$ cat src/rtl/octal_spi_pkg.sv
// Shared definitions for the octal SPI command decoder: opcodes, FSM states
// and the layout of one write beat as stored in the FIFO.
package octal_spi_pkg;

  localparam logic [7:0] OP_NOP   = 8'h00;
  localparam logic [7:0] OP_WRITE = 8'h01;
  localparam logic [7:0] OP_FILL  = 8'h02;

  // Frames always carry a 16-bit address; the decoder truncates it.
  localparam int FRAME_ADDR_W = 16;

  typedef enum logic [3:0] {
    ST_IDLE,
    ST_OP,
    ST_AH,
    ST_AL,
    ST_LEN,
    ST_WDATA,
    ST_FVAL,
    ST_FILL,
    ST_SKIP
  } state_t;

  typedef struct packed {
    logic [FRAME_ADDR_W-1:0] addr;
    logic [7:0]              data;
  } fifo_entry_t;

endpackage

$ cat src/rtl/sync_fifo.sv
// Single-clock FIFO with a registered head. A push into an empty FIFO is
// visible on head_data at the very edge that writes it. Capacity is DEPTH
// entries (DEPTH must be a power of two, >= 2). A push while full is
// accepted only if the head is popped in the same cycle; otherwise it is
// dropped and flagged on 'drop'.
module sync_fifo #(
  parameter int WIDTH = 8,
  parameter int DEPTH = 4
) (
  input  logic             clk,
  input  logic             rst,
  input  logic             push,
  input  logic [WIDTH-1:0] push_data,
  input  logic             pop,
  output logic [WIDTH-1:0] head_data,
  output logic             full,
  output logic             empty,
  output logic             drop
);

  localparam int PTR_W = $clog2(DEPTH);
  localparam logic [PTR_W:0] CNT_ONE  = (PTR_W+1)'(1);
  localparam logic [PTR_W:0] CNT_FULL = (PTR_W+1)'(DEPTH);

  logic [WIDTH-1:0] mem [DEPTH];
  logic [PTR_W-1:0] wr_ptr_reg;
  logic [PTR_W-1:0] rd_ptr_reg;
  logic [PTR_W:0]   count_reg;
  logic [WIDTH-1:0] head_reg;

  logic             do_push;
  logic             do_pop;
  logic [PTR_W-1:0] rd_ptr_inc;

  assign empty      = (count_reg == '0);
  assign full       = (count_reg == CNT_FULL);
  assign do_pop     = pop && !empty;
  assign do_push    = push && (!full || do_pop);
  assign drop       = push && !do_push;
  assign rd_ptr_inc = rd_ptr_reg + 1'b1;
  assign head_data  = head_reg;

  // Storage array; no reset so it can map onto RAM.
  always_ff @(posedge clk) begin
    if (do_push) begin
      mem[wr_ptr_reg] <= push_data;
    end
  end

  // Pointer and occupancy bookkeeping.
  always_ff @(posedge clk or posedge rst) begin
    if (rst) begin
      wr_ptr_reg <= '0;
      rd_ptr_reg <= '0;
      count_reg  <= '0;
    end else begin
      if (do_push) wr_ptr_reg <= wr_ptr_reg + 1'b1;
      if (do_pop)  rd_ptr_reg <= rd_ptr_inc;
      case ({do_push, do_pop})
        2'b10:   count_reg <= count_reg + 1'b1;
        2'b01:   count_reg <= count_reg - 1'b1;
        default: count_reg <= count_reg;
      endcase
    end
  end

  // Registered head: load the incoming word when it becomes the head,
  // otherwise advance to the next stored word on a pop; hold while stalled.
  always_ff @(posedge clk or posedge rst) begin
    if (rst) begin
      head_reg <= '0;
    end else if (do_push && (empty || (do_pop && count_reg == CNT_ONE))) begin
      head_reg <= push_data;
    end else if (do_pop && count_reg > CNT_ONE) begin
      head_reg <= mem[rd_ptr_inc];
    end
  end

endmodule

$ cat src/rtl/octal_spi_cmd_decoder.sv
// Octal SPI command decoder: parses one WRITE/FILL/NOP command per cs frame
// from a byte-wide MOSI stream and emits write beats through a small FIFO.
// Optional statistics outputs (frame_cnt, err_cnt) are built when the macro
// OCTAL_SPI_DECODER_STATS_EN is defined.
module octal_spi_cmd_decoder
  import octal_spi_pkg::*;
#(
  parameter int ADDR_W     = 16,
  parameter int FIFO_DEPTH = 4
) (
  input  logic              clk,
  input  logic              rst,
  input  logic              cs,
  input  logic [7:0]        mosi,
  output logic              wr_valid,
  input  logic              wr_ready,
  output logic [ADDR_W-1:0] wr_addr,
  output logic [7:0]        wr_data,
  output logic              busy,
  output logic              err
`ifdef OCTAL_SPI_DECODER_STATS_EN
  ,
  output logic [7:0]        frame_cnt,
  output logic [7:0]        err_cnt
`endif
);

  logic              cs_q;
  logic [7:0]        mosi_q;
  state_t            state_reg;
  logic [ADDR_W-1:0] addr_reg;
  logic [7:0]        addr_hi_reg;
  logic [7:0]        count_reg;
  logic [7:0]        value_reg;
  logic              is_fill_reg;
  logic              err_reg;

  logic              push;
  fifo_entry_t       push_entry;
  fifo_entry_t       head_entry;
  logic              pop;
  logic              fifo_full;
  logic              fifo_empty;
  logic              fifo_drop;

  logic              cs_fall_now;
  logic              in_header;
  logic              truncated;
  logic              bad_op;
  logic              fill_collide;
  logic              err_event;

  // Register the raw SPI inputs once; cs idles high.
  always_ff @(posedge clk or posedge rst) begin
    if (rst) begin
      cs_q   <= 1'b1;
      mosi_q <= '0;
    end else begin
      cs_q   <= cs;
      mosi_q <= mosi;
    end
  end

  // cs_q falls at the coming edge, so the state enters OP exactly when the
  // opcode byte lands in mosi_q.
  assign cs_fall_now  = !cs && cs_q;
  assign in_header    = (state_reg == ST_OP)  || (state_reg == ST_AH)    ||
                        (state_reg == ST_AL)  || (state_reg == ST_LEN)   ||
                        (state_reg == ST_WDATA) || (state_reg == ST_FVAL);
  assign truncated    = in_header && cs_q;
  assign bad_op       = (state_reg == ST_OP) && !cs_q &&
                        (mosi_q != OP_NOP) && (mosi_q != OP_WRITE) && (mosi_q != OP_FILL);
  assign fill_collide = (state_reg == ST_FILL) && cs_fall_now;
  assign err_event    = truncated || bad_op || fill_collide || fifo_drop;

  // Beat generation: one per accepted data byte, or one per free FIFO slot in FILL.
  always_comb begin
    push            = 1'b0;
    push_entry      = '0;
    push_entry.addr = FRAME_ADDR_W'(addr_reg);
    push_entry.data = mosi_q;
    if (state_reg == ST_WDATA && !cs_q) begin
      push = 1'b1;
    end else if (state_reg == ST_FILL && !fifo_full) begin
      push            = 1'b1;
      push_entry.data = value_reg;
    end
  end

  // Frame parser FSM with its datapath registers and the sticky error flag.
  always_ff @(posedge clk or posedge rst) begin
    if (rst) begin
      state_reg   <= ST_IDLE;
      addr_reg    <= '0;
      addr_hi_reg <= '0;
      count_reg   <= '0;
      value_reg   <= '0;
      is_fill_reg <= 1'b0;
      err_reg     <= 1'b0;
    end else begin
      if (err_event) err_reg <= 1'b1;
      case (state_reg)
        ST_IDLE: begin
          if (cs_fall_now) state_reg <= ST_OP;
        end
        ST_OP: begin
          if (cs_q) begin
            state_reg <= ST_IDLE;
          end else begin
            is_fill_reg <= (mosi_q == OP_FILL);
            if (mosi_q == OP_WRITE || mosi_q == OP_FILL) state_reg <= ST_AH;
            else                                         state_reg <= ST_SKIP;
          end
        end
        ST_AH: begin
          if (cs_q) begin
            state_reg <= ST_IDLE;
          end else begin
            addr_hi_reg <= mosi_q;
            state_reg   <= ST_AL;
          end
        end
        ST_AL: begin
          if (cs_q) begin
            state_reg <= ST_IDLE;
          end else begin
            addr_reg  <= ADDR_W'({addr_hi_reg, mosi_q});
            state_reg <= ST_LEN;
          end
        end
        ST_LEN: begin
          if (cs_q) begin
            state_reg <= ST_IDLE;
          end else begin
            count_reg <= mosi_q;
            state_reg <= is_fill_reg ? ST_FVAL : ST_WDATA;
          end
        end
        ST_WDATA: begin
          if (cs_q) begin
            state_reg <= ST_IDLE;
          end else begin
            // Address advances even for a dropped byte so later beats stay aligned.
            addr_reg <= addr_reg + 1'b1;
            if (count_reg == 8'd0) state_reg <= ST_SKIP;
            else                   count_reg <= count_reg - 1'b1;
          end
        end
        ST_FVAL: begin
          if (cs_q) begin
            state_reg <= ST_IDLE;
          end else begin
            value_reg <= mosi_q;
            state_reg <= ST_FILL;
          end
        end
        ST_FILL: begin
          if (!fifo_full) begin
            addr_reg <= addr_reg + 1'b1;
            if (count_reg == 8'd0) state_reg <= cs_q ? ST_IDLE : ST_SKIP;
            else                   count_reg <= count_reg - 1'b1;
          end
        end
        ST_SKIP: begin
          if (cs_q) state_reg <= ST_IDLE;
        end
        default: state_reg <= ST_IDLE;
      endcase
    end
  end

  assign pop = wr_valid && wr_ready;

  sync_fifo #(
    .WIDTH($bits(fifo_entry_t)),
    .DEPTH(FIFO_DEPTH)
  ) u_fifo (
    .clk      (clk),
    .rst      (rst),
    .push     (push),
    .push_data(push_entry),
    .pop      (pop),
    .head_data(head_entry),
    .full     (fifo_full),
    .empty    (fifo_empty),
    .drop     (fifo_drop)
  );

  assign wr_valid = !fifo_empty;
  assign wr_addr  = head_entry.addr[ADDR_W-1:0];
  assign wr_data  = head_entry.data;
  assign busy     = (state_reg != ST_IDLE) || !fifo_empty;
  assign err      = err_reg;

`ifdef OCTAL_SPI_DECODER_STATS_EN
  logic       frame_ok_reg;
  logic [7:0] frame_cnt_reg;
  logic [7:0] err_cnt_reg;
  logic       frame_done;

  // A frame counts when its valid command finishes and no error hit it.
  assign frame_done = frame_ok_reg && !err_event &&
                      (((state_reg == ST_SKIP) && cs_q) ||
                       ((state_reg == ST_FILL) && !fifo_full && (count_reg == 8'd0) && cs_q));

  // Saturating frame and error-event counters.
  always_ff @(posedge clk or posedge rst) begin
    if (rst) begin
      frame_ok_reg  <= 1'b0;
      frame_cnt_reg <= '0;
      err_cnt_reg   <= '0;
    end else begin
      if (state_reg == ST_OP && !cs_q && !bad_op) frame_ok_reg <= 1'b1;
      else if (err_event || frame_done)           frame_ok_reg <= 1'b0;
      if (frame_done && frame_cnt_reg != 8'hFF) frame_cnt_reg <= frame_cnt_reg + 1'b1;
      if (err_event && err_cnt_reg != 8'hFF)    err_cnt_reg   <= err_cnt_reg + 1'b1;
    end
  end

  assign frame_cnt = frame_cnt_reg;
  assign err_cnt   = err_cnt_reg;
`endif

endmodule
$ cat config.mk
export PLATFORM = asap7
export DESIGN_NAME = octal_spi_cmd_decoder
export DESIGN_NICKNAME = d
export VERILOG_FILES = /design/src/rtl/octal_spi_pkg.sv /design/src/rtl/sync_fifo.sv /design/src/rtl/octal_spi_cmd_decoder.sv
export SDC_FILE = /design/constraint.sdc
export NUM_CORES = 1
export LEC_CHECK = 0
export BUFFER_PORTS_ARGS = -buffer_cell BUFx2_ASAP7_75t_R
export CORE_MARGIN = 1
export CORE_UTILIZATION = 60
export CORNER = BC
export DETAILED_ROUTE_END_ITERATION = 10
export PLACE_DENSITY = 0.84
export RECOVER_POWER = 25
export REMOVE_ABC_BUFFERS = 1
export SLEW_MARGIN = 20
export SYNTH_ARGS = -nofsm -noshare
export SYNTH_HDL_FRONTEND = slang
export SYNTH_SLANG_ARGS = --single-unit
$ cat constraint.sdc
# times in ps, capacitances in fF
create_clock -name clk -period 320 [get_ports clk]
set_input_delay 16 -clock clk [delete_from_list [all_inputs] [get_ports clk]]
set_output_delay 16 -clock clk [all_outputs]
set_load 5 [all_outputs]
==> metrics.md, run 1 <==
| Metric | Value |
|---|---|
| Status | `complete, but fails checks` |
| Failing checks | `max-capacitance violations, max-slew violations` |
| Reg2reg end | `u_fifo.mem[3][6]` |
| Pleak | `88.85 nW` |
| Num Clock Sinks | `182` |
| Post-DP Area | `139.9 um2` |
| Combinational power share | `0.329` |
| Sw Share | `0.3315` |
| Final Cycle Share | `0.8286` |
| Avg Inst Size Synth | `0.1373 um2` |
| Standard-cell rows | `55` |
| M2 GRT Util | `0.2700` |
| Critical-path cell list | `INVx3 > OR3x1 > AO32x2 > BUFx6f > AO21x1 > OAI21x1` |
| CTS tree | `built` |
| Yosys Warn Count | `1` |
| Routed vias | `9620` |
| Number of global-route vias before repair | `8372` |
| Clock root buffer | `BUFx4` |
| RSZ-0062 raised after global routing | `false` |
| CP Class | `reg -> reg` |
| Yosys top cell area share | `0.2428` |
| Max reg flops | `96` |
| Worst reg2reg setup slack | `55 ps` |
| Reg2Reg Depth | `6` |
| Most used DFF post-synth | `DFFHQNx1` |
| Top cell type by total area after synthesis | `DFFASRHQNx1` |
| Gr usage total | `0.1136` |
| Cells after synthesis | `978` |
| Area delta synth->final | `11.19%` |
| Worst-skew pair later-pin latency | `64 ps` |
| H-tree depth | `4` |
| Peak supply drop | `5.401 mV` |
| Setup crit start kind | `flop` |
| Drt first pass iters | `4` |
| Buffers and inverters on the worst path | `2` |
| Worst Setup End Kind | `flop` |
| WL per Instance | `2.157 um` |
| Top delay family on crit path | `compound AO/OA/AOI/OAI gates` |
| Internal Power | `1.762 mW` |
| CTS Buf Count | `17` |
| Grt M3 use | `0.2361` |
| Worst flop-to-flop path startpoint | `u_fifo.count_reg[1]` |
| Post-synth ARST share | `0.4725` |
| PortBufs | `38` |
| Layout Skew | `4.987 ps` |
| Final Hold Viols | `0` |
| Die span in x | `16.96 um` |
| CP Depth | `6` |
| Overflow left after global routing | `0` |
| Hold Worst Slack | `8.365 ps` |
| Setup crit end | `u_fifo.mem[3][6]` |
| CP max-delay cell | `DFFASRHQNx1` |
| Fmax | `3771 MHz` |
| Gr busiest metal | `M2` |
| Maxcap violations | `1` |
| Synthesized cell area | `134.3 um2` |
| Slew Limit Fails | `20` |
| Data arrival, critical path | `313 ps` |
| Iteration-0 DRC Markers | `254` |
| Register area | `60.59 um2` |
| Seq pwr share | `0.362` |
| Core ar. | `221.3 um2` |
| M4 global-route usage | `0.02255` |
| Die area | `287.6 um2` |
| First-pass GRT wire length | `4211 um` |
| Area of the multi-input gates | `62.04 um2` |
| Post-Route WL | `2670 um` |
| Initial Util | `0.6067` |
| Worst Hold Class | `in -> reg` |
| CTS max path bufs | `2` |
| Worst Path Required | `368 ps` |
| Min Tclk post-route | `265.2 ps` |
| Crit-path max FO | `65` |
| Clk pwr share | `0.308` |
| Final net count | `1127` |
| Setup crit start | `u_fifo.count_reg[1]` |
| Clk slew on worst S/H paths | `15 ps` |
| Final Cell Area | `149.3 um2` |
| Largest net degree at the start of global routing | `66` |
| CP max stage delay | `68 ps` |
| PwrDens | `17660 nW/um2` |
| I/O pins | `39` |
| Synth Register Bits | `182` |
| RD Place Congestion | `0.5685` |
| Vias per cell | `7.771` |
| Netlist cell types | `39` |
| HPWL Detailed | `1710 um` |
| Antenna Violating Nets Remaining | `0` |
| Layout cell share with drive strength beyond 1 | `0.2988` |
| Worst-Margin Slew | `323.0 ps` |
| Synth top area cells | `DFFASRHQNx1, DFFHQNx1, OA21x2, AO21x1, OA211x2` |
| Fill count | `1107` |
| Diodes inserted | `0` |
| Sequential-to-total area share from yosys stat | `0.4513` |
| DRC | `0` |
| Slew Limit Headroom | `-0.009487` |
| Psw | `874.0 uW` |
| Die height | `16.96 um` |
| Endpoints failing setup | `0` |
## synth_stat cells (all sizes together), types with 6 or more instances
| master | n |
|---|---|
| AO21 | 99 |
| OA21 | 105 |
| AND4 | 7 |
| OR2 | 6 |
| BUF | 79 |
| AO221 | 25 |
| DFFHQN | 96 |
| AOI21 | 51 |
| NOR2 | 11 |
| AND3 | 59 |
| NAND2 | 75 |
| AO22 | 9 |
| DFFASRHQN | 86 |
| OAI22 | 9 |
| INV | 114 |
| OAI21 | 26 |
| OR3 | 14 |
| AND2 | 14 |
| OA211 | 57 |
| OR4 | 11 |
## layout make-up
type / count / area share
Inverter: 114 / 0.03379
Timing Repair Buffer: 112 / 0.05821
Clock buffer: 26 / 0.03594
Multi-Input combinational cell: 602 / 0.4156
Sequential cell: 182 / 0.4059
Clock inverter: 6 / 0.003907
Tie cell: 86 / 0.02520
Tap cell: 110 / 0.02149
## per-layer routing
metal,up-vias,routed length (um)
M1,3602,-
M2,5289,938
M3,678,1379
M4,51,296
M5,0,55
M6,0,0
M7,-,0
## what timing repair did
action | 4_1_cts | 5_1_grt
setup buffers | 0 | 0
hold buffers | 48 | 1
endpoints found under the hold margin | 52 | 1
setup endpoints to repair | 0 | 0
gates resized for setup | 0 | 0
## cells in the final DEF, fill, tap and decap left out, drive strengths merged, types with 2 or more instances in the layout
cell	n
NAND2	75
AND4	7
XNOR2	3
OR3	14
BUF	138
AO221	25
AO21	99
OAI21	26
AND3	59
OR2	6
TIEHI	86
AO22	9
INV	120
NOR2	11
OA21	105
DFFHQN	96
XOR2	2
OA211	57
AOI21	51
OR4	11
DFFASRHQN	86
AO32	5
AND5	5
AND2	14
OAI22	9
OR5	4
## worst min path at each step
stage	startpoint	end	slack [ps]	cells after the start
after floorplan	cs	cs_q	6	0
after global placement	mosi[7]	mosi_q[7]	17	1
after detailed placement	mosi[1]	mosi_q[1]	17	1
after CTS	cs	cs_q	0.2	5
after global routing	wr_ready	u_fifo.rd_ptr_reg[0]	7	4
final	wr_ready	u_fifo.rd_ptr_reg[0]	8	4
## logic make-up after synthesis
logic type | share of synthesized area
AO/OA/AOI/OAI | 0.3143
AND/OR/NAND/NOR | 0.1415
buffers and inverters | 0.08644
flip-flops | 0.4513
XOR/XNOR | 0.006190
other | 0.0003258
## power by group through the flow
stage	sequential (mW)	combinational [mW]	clock (mW)
final	0.955	0.868	0.813
after global routing	0.960	0.903	0.838
after CTS	0.955	0.867	0.814
after detailed placement	0.977	0.854	0
after global placement	0.975	0.847	0
after floorplan	1.05	0.608	0
## tightest hold or removal path, cell delays in order
cell     delay (ps)
BUFx2            10
BUFx2            18
NAND2x1          16
XOR2x2           22
## stage by stage
step	util	power [mW]	cells	setup TNS (ps)	setup WS (ps)
after floorplan	-	1.661	984	-22998	-245.1
after global placement	0.6319	1.822	1157	0	70.49
after detailed placement	0.6319	1.832	1157	0	68.64
after CTS	0.6746	2.637	1237	0	63.33
after global routing	0.6745	2.700	1238	0	52.76
final	0.6745	2.636	1238	0	54.84
Note: power is estimated with default switching activity, not from simulation.
==> run 2: changes to the inputs <==
ABC_AREA = 1   (was not set)
clock period = 260 ps   (was 320 ps; I/O delays follow)
==> metrics.md, run 2 <==
| Metric | Value |
|---|---|
| Status | `complete, no violations` |
| Antenna Violating Nets Remaining | `0 (unchanged)` |
| HPWL Detailed | `1838 um (+7.5%)` |
| DRC | `0 (unchanged)` |
| Yosys top cell area share | `0.2205 (-0.02227)` |
| Synthesized cell area | `147.8 um2 (+10%)` |
| Layout Skew | `5.793 ps (+0.8056 ps)` |
| Crit-path max FO | `11 (-83%)` |
| Routed vias | `9614 (-0.062%)` |
| Simple-gate share of the synthesized area | `0.2382 (+0.09670)` |
| Slew Limit Headroom | `0.4600 (+0.4695)` |
| Fmax | `4058 MHz (+7.6%)` |
| Cell with the most instances after synthesis | `NAND2x1` |
| Worst Setup End Kind | `flop` |
| Maxcap violations | `0 (-1)` |
| Compound-Gate Fraction of Synth Area | `0.2375 (-0.07676)` |
| Critical-path cell list | `NAND2x1 > NOR2x2 > NAND2x2 > AOI21x1 > BUFx6f > NAND3x2 > BUFx3 > NAND2x1 > OAI21x1` |
| Yosys Warn Count | `1 (unchanged)` |
| CP Class | `reg -> reg` |
| PortBufs | `38 (unchanged)` |
| Most frequent cells in the layout | `NAND2x1, INVx1, OAI21x1` |
| Num Clock Sinks | `182 (unchanged)` |
| Setup crit start kind | `flop` |
| Endpoints failing setup | `0 (unchanged)` |
| Synth top area cells | `DFFASRHQNx1, DFFHQNx1, NAND2x1, OAI21x1, INVx1` |
| Buffers and inverters on the worst path | `2 (unchanged)` |
| CTS max path bufs | `2 (unchanged)` |
| Top cell type by total area after synthesis | `DFFASRHQNx1` |
| Fill count | `1123 (+1.4%)` |
| RSZ-0062 raised after global routing | `false` |
| Drt first pass iters | `4 (unchanged)` |
| Top delay family on crit path | `simple AND/OR/NAND/NOR gates` |
| I/O pins | `39 (unchanged)` |
| Vias per cell | `6.644 (-14%)` |
| Min Tclk post-route | `246.4 ps (-18.75 ps)` |
| RD Place Congestion | `0.5639 (-0.81%)` |
| Fin util | `0.6954 (+0.02090)` |
| Clk slew on worst S/H paths | `15 ps (about the same)` |
| H-tree depth | `4 (unchanged)` |
| CP max stage delay | `57 ps (-11 ps)` |
| First-pass GRT wire length | `4387 um (+4.2%)` |
| Clock root buffer | `BUFx4` |
| WL M2 | `972 um (+3.6%)` |
| Worst-Margin Slew | `172.8 ps (-150.2 ps)` |
| Most used DFF post-synth | `DFFHQNx1` |
| Commonest cells post-synth | `NAND2x1, INVx1, OAI21x1` |
| Slew Limit Fails | `0 (-100%)` |
| Avg Inst Size Synth | `0.1300 um2 (-5.3%)` |
| WL per Instance | `1.858 um (-14%)` |
| CTS tree | `built` |
| Die height | `17.70 um (+4.3%)` |
| Xor/xnor share of the synthesized area | `0.01302 (+0.006829)` |
| Post-Route WL | `2688 um (+0.67%)` |
| Worst Path Required | `311 ps (-57 ps)` |
| Max reg flops | `96 (unchanged)` |
| Total power | `3.801 mW (+44%)` |
| Adder-cell area share of the yosys netlist | `0 (unchanged)` |
| Pleak | `99.01 nW (+11%)` |
| Largest family of logic cells by synthesized area | `simple AND/OR/NAND/NOR gates` |
| Worst-skew pair later-pin latency | `64 ps (about the same)` |
| Final net count | `1332 (+18%)` |
| CTS Buf Count | `17 (unchanged)` |
| Commonest non-fill, non-tap cell in the layout | `NAND2x1` |
| Area delta synth->final | `13.37%` |
| Synth Register Bits | `182 (unchanged)` |
| Sequential-to-total area share from yosys stat | `0.4099 (-0.04140)` |
| Data arrival, critical path | `298 ps (-16 ps)` |
| Final Cycle Share | `0.9477 (+0.1191)` |
| Worst setup margin | `13.59 ps (-41.25 ps)` |
| Pre-CTS WS | `11.83 ps (-56.81 ps)` |
| Layout cell share with drive strength beyond 1 | `0.2161 (-0.08270)` |
| Most used cell, CP | `NAND2x1` |
| Overflow left after global routing | `0 (unchanged)` |
| Peak supply drop | `12.82 mV (+140%)` |
| Core ar. | `241.0 um2 (+8.9%)` |
| Diodes inserted | `0 (unchanged)` |
| Number of global-route vias before repair | `8864 (+5.9%)` |
| Final Hold Viols | `0 (unchanged)` |
| Standard-cell rows | `57 (+3.6%)` |
| Largest net degree at the start of global routing | `48 (-27%)` |
| PwrDens | `22680 nW/um2 (+28%)` |
| Cells after synthesis | `1137 (+16%)` |
| Initial Util | `0.6134 (+0.006719)` |
| CP max-delay cell | `DFFASRHQNx1` |
| Die area | `313.1 um2 (+8.9%)` |
| Post-synth ARST share | `0.4725 (unchanged)` |
| Worst Hold Class | `in -> reg` |
| Netlist cell types | `32 (-18%)` |
| M4 wire length | `278 um (-6.1%)` |
| DR WL M3 | `1404 um (+1.8%)` |
| Die span in x | `17.70 um (+4.3%)` |
| Iteration-0 DRC Markers | `203 (-20%)` |
| Gr usage total | `0.1055 (-0.008056)` |
| Top Layer Used | `M5` |
## run 2: cells by family (layout without fill, tap and decap cells)
family	count (synthesis)	in the layout
AO/OA/AOI/OAI	310	310
buffers and inverters	264	375
XOR/XNOR	12	12
flip-flops	182	182
other	1	86
AND/OR/NAND/NOR	368	368
## run 2: repair_timing
action	4_1_cts	5_1_grt
hold buffers	49	0
endpoints found under the setup margin	0	24
resized for setup	0	1
hold endpoints to repair	29	0
setup buffers	0	10
## run 2: power breakdown
part | internal (mW) | switching [mW]
clock | 0.615 | 0.415
combinational | 0.549 | 0.909
sequential | 1.18 | 0.136
total | 2.34 | 1.46
## run 2: worst paths after layout
kind | startpoint | endpoint | slack (ps) | depth (start not counted)
max | state_reg[3] | u_fifo.mem[1][5] | 14 | 9
min | wr_ready | err | 4 | 6
max reg2reg | state_reg[3] | u_fifo.mem[1][5] | 14 | 9
min reg2reg | count_reg[7] | count_reg[7] | 42 | 1
max in group asynchronous | rst | u_fifo.head_data[2] | 176 | 6
min in group asynchronous | rst | u_fifo.count_reg[0] | 16 | 6
## run 2: layout make-up
cell class / instances / area (um2) / area share
Sequential cell: 182 / 60.59 / 0.3615
Multi-Input combinational cell: 690 / 72.70 / 0.4338
Tie cell: 86 / 3.762 / 0.02244
Clock inverter: 6 / 0.7582 / 0.004524
Clock buffer: 26 / 5.570 / 0.03323
Tap cell: 114 / 3.324 / 0.01983
Inverter: 196 / 8.631 / 0.05150
Timing Repair Buffer: 147 / 12.26 / 0.07316
## run 2: layer usage
layer	GRT usage	up-vias
M2	0.2510	5227
M3	0.2223	533
M1	-	3810
M5	0.01691	0
M6	0	0
M4	0.02301	44
M7	0	-
## run 2: through the flow
step | setup TNS (ps) | cells | hold WS [ps] | area [um2]
2_1_floorplan | -15350 | 1154 | 3.028 | 145.2
3_3_place_gp | 0 | 1356 | 14.08 | 156.9
3_5_place_dp | 0 | 1356 | 14.11 | 156.9
4_1_cts | 0 | 1437 | 2.284 | 166.8
5_1_grt | 0 | 1447 | 3.617 | 167.6
6_report | 0 | 1447 | 3.896 | 167.6
## run 2: worst register-to-register path, stage delays in order, from the launching register on
cell and delay [ps]:
DFFASRHQNx1 57, NAND2x1 28, NOR2x2 20, NAND2x2 12, AOI21x1 9, BUFx6f 21
NAND3x2 32, BUFx3 36, NAND2x1 12, OAI21x1 7
==> run 3: changes to the inputs <==
--- a/config.mk
+++ b/config.mk
@@ -8,4 +8,5 @@
 export ABC_AREA = 1
 export BUFFER_PORTS_ARGS = -buffer_cell BUFx2_ASAP7_75t_R
+export CAP_MARGIN = 0
 export CORE_MARGIN = 1
 export CORE_UTILIZATION = 60
==> constraint.sdc (replaced) <==
# times in ps, capacitances in fF
create_clock -name clk -period 260 [get_ports clk]
set_input_delay 52 -clock clk [delete_from_list [all_inputs] [get_ports clk]]
set_output_delay 52 -clock clk [all_outputs]
set_load 5 [all_outputs]
==> metrics.md, run 3 (synthesis gave the netlist of run 2 again) <==
| Metric | Value |
|---|---|
| Final Cycle Share | `0.9680 (+0.02029)` |
| Final Hold Viols | `0 (unchanged)` |
| Pleak | `94.90 nW (-4.2%)` |
| PwrDens | `22480 nW/um2 (-0.86%)` |
| Worst Hold Class | `in -> reg` |
| Final net count | `1294 (-2.9%)` |
| Peak supply drop | `9.902 mV (-23%)` |
| Status | `complete, no violations` |
| Gr usage total | `0.1036 (-0.001914)` |
| Sw Share | `0.4002 (+0.01588)` |
| Slew Limit Headroom | `0.08388 (-0.3761)` |
| Largest net degree at the start of global routing | `87 (+81%)` |
| Layout cell share with drive strength beyond 1 | `0.1946 (-0.02146)` |
| Drt first pass iters | `3 (-1)` |
| CTS Buf Count | `17 (unchanged)` |
| Die area | `313.1 um2 (unchanged)` |
| Antenna Violating Nets Remaining | `0 (unchanged)` |
| Setup crit start kind | `flop` |
| Commonest non-fill, non-tap cell in the layout | `NAND2x1` |
| Combinational power share | `0.397 (+0.013)` |
| Diodes inserted | `0 (unchanged)` |
| Fmax | `3973 MHz (-2.1%)` |
| Post-Route WL | `2611 um (-2.9%)` |
| Worst-Margin Slew | `293.2 ps (+120.4 ps)` |
| Initial Util | `0.6134 (unchanged)` |
| RSZ-0062 raised after global routing | `false` |
| Overflow left after global routing | `0 (unchanged)` |
| Most frequent cells in the layout | `NAND2x1, INVx1, OAI21x1` |
| H-tree depth | `4 (unchanged)` |
| Final Cell Area | `164.1 um2 (-2.1%)` |
| Worst setup margin | `8.312 ps (-5.277 ps)` |
| Maxcap violations | `0 (unchanged)` |
| Standard-cell rows | `57 (unchanged)` |
| RD Place Congestion | `0.5578 (-1.1%)` |
| Num Clock Sinks | `182 (unchanged)` |
| Number of global-route vias before repair | `8838 (-0.29%)` |
| Iteration-0 DRC Markers | `159 (-22%)` |
| Data arrival, critical path | `200 ps (-98 ps)` |
| HPWL Detailed | `1839 um (about the same)` |
| DRC | `0 (unchanged)` |
| Layout Skew | `5.020 ps (-0.7724 ps)` |
| Min Tclk post-route | `251.7 ps (+5.277 ps)` |
| Post-DP Area | `156.5 um2 (-0.24%)` |
| Seq pwr share | `0.355 (+0.010)` |
| Clk slew on worst S/H paths | `17 ps (about the same)` |
| Pre-CTS WS | `12.47 ps (+0.6456 ps)` |
| Die span in x | `17.70 um (unchanged)` |
| I/O pins | `39 (unchanged)` |
| WL per Instance | `1.853 um (-0.24%)` |
| Die height | `17.70 um (unchanged)` |
| Vias per cell | `6.754 (+1.7%)` |
| Crit-path max FO | `5 (-6)` |
| Clock root buffer | `BUFx4` |
| Core ar. | `241.0 um2 (unchanged)` |
| Endpoints failing setup | `0 (unchanged)` |
| Internal Power | `2.213 mW (-5.4%)` |
| Worst Path Required | `208 ps (-103 ps)` |
| Worst-skew pair later-pin latency | `64 ps (about the same)` |
| Clk pwr share | `0.247 (-0.024)` |
| CTS tree | `built` |
| CTS max path bufs | `2 (unchanged)` |
| Slew Limit Fails | `0 (unchanged)` |
| Area delta synth->final | `11.01%` |
| Routed vias | `9517 (-1.0%)` |
| Max reg flops | `96 (unchanged)` |
| CP Class | `reg -> out` |
| First-pass GRT wire length | `4307 um (-1.8%)` |
| Worst Setup End Kind | `output pin` |
| Psw | `1.476 mW (+1.1%)` |
| PortBufs | `38 (unchanged)` |
-- run 3: cell type report --
| class | count | area [um2] |
|---|---|---|
| inverters | 196 | 8.646 |
| flip-flops and latches | 182 | 60.59 |
| fillers | 1169 | 76.91 |
| multi-input cells | 690 | 72.75 |
| clock buffers | 22 | 4.257 |
| clock inverters | 10 | 1.648 |
| repair buffers | 109 | 9.113 |
| well taps | 114 | 3.324 |
| tie cells | 86 | 3.762 |
-- run 3: metrics by stage --
stage	util	instances	hold slack [ps]	setup TNS (ps)	total power, mW
2_1_floorplan	-	1154	38.87	-15368	2.477
3_3_place_gp	0.6493	1355	40.82	0	2.764
3_5_place_dp	0.6493	1355	40.45	0	2.780
4_1_cts	0.6799	1406	8.128	0	3.690
5_1_grt	0.6809	1409	5.851	0	3.795
6_report	0.6809	1409	9.252	0	3.689
-- run 3: path summary, 6_finish.rpt --
| check | start | to | slack [ps] | cells past startpoint |
|---|---|---|---|---|
| setup / recovery | u_fifo.count_reg[1] | busy | 8 | 4 |
| hold / removal | mosi[1] | mosi_q[1] | 9 | 3 |
| setup reg to reg | state_reg[3] | u_fifo.mem[2][2] | 9 | 9 |
| hold reg to reg | count_reg[7] | count_reg[7] | 42 | 1 |
| max in group asynchronous | rst | cs_q | 109 | 3 |
| min in group asynchronous | rst | u_fifo.count_reg[0] | 65 | 3 |
-- run 3: power by group through the flow --
| stage | Clock [mW] | Combinational, mW | Sequential, mW |
|---|---|---|---|
| after global routing | 0.948 | 1.53 | 1.32 |
| after detailed placement | 0 | 1.44 | 1.34 |
| after floorplan | 0 | 1.07 | 1.41 |
| after CTS | 0.919 | 1.46 | 1.31 |
| after global placement | 0 | 1.43 | 1.34 |
| final | 0.913 | 1.47 | 1.31 |
-- run 3: per-layer routing --
layer	wire length [um]	track usage	vias to the layer above	share of wire
M7	0	0	-	0
M6	0	0	0	0
M5	28	0.01717	0	0.011
M4	260	0.01735	41	0.10
M3	1355	0.2175	530	0.52
M2	967	0.2516	5212	0.37
M1	-	-	3734	-
-- run 3: critical path, cell delays in order, from the launching register on --
cell and delay (ps):
DFFASRHQNx1 57, NAND2x2 23, NOR2x1 19, NAND2x1 14, BUFx2 21
-- run 3: what timing repair did --
item,in CTS,in global routing
setup endpoints to repair,1,3
endpoints found under the hold margin,9,0
resized for setup,1,1
pin swaps,1,0
setup buffers,1,3
hold buffers,18,0
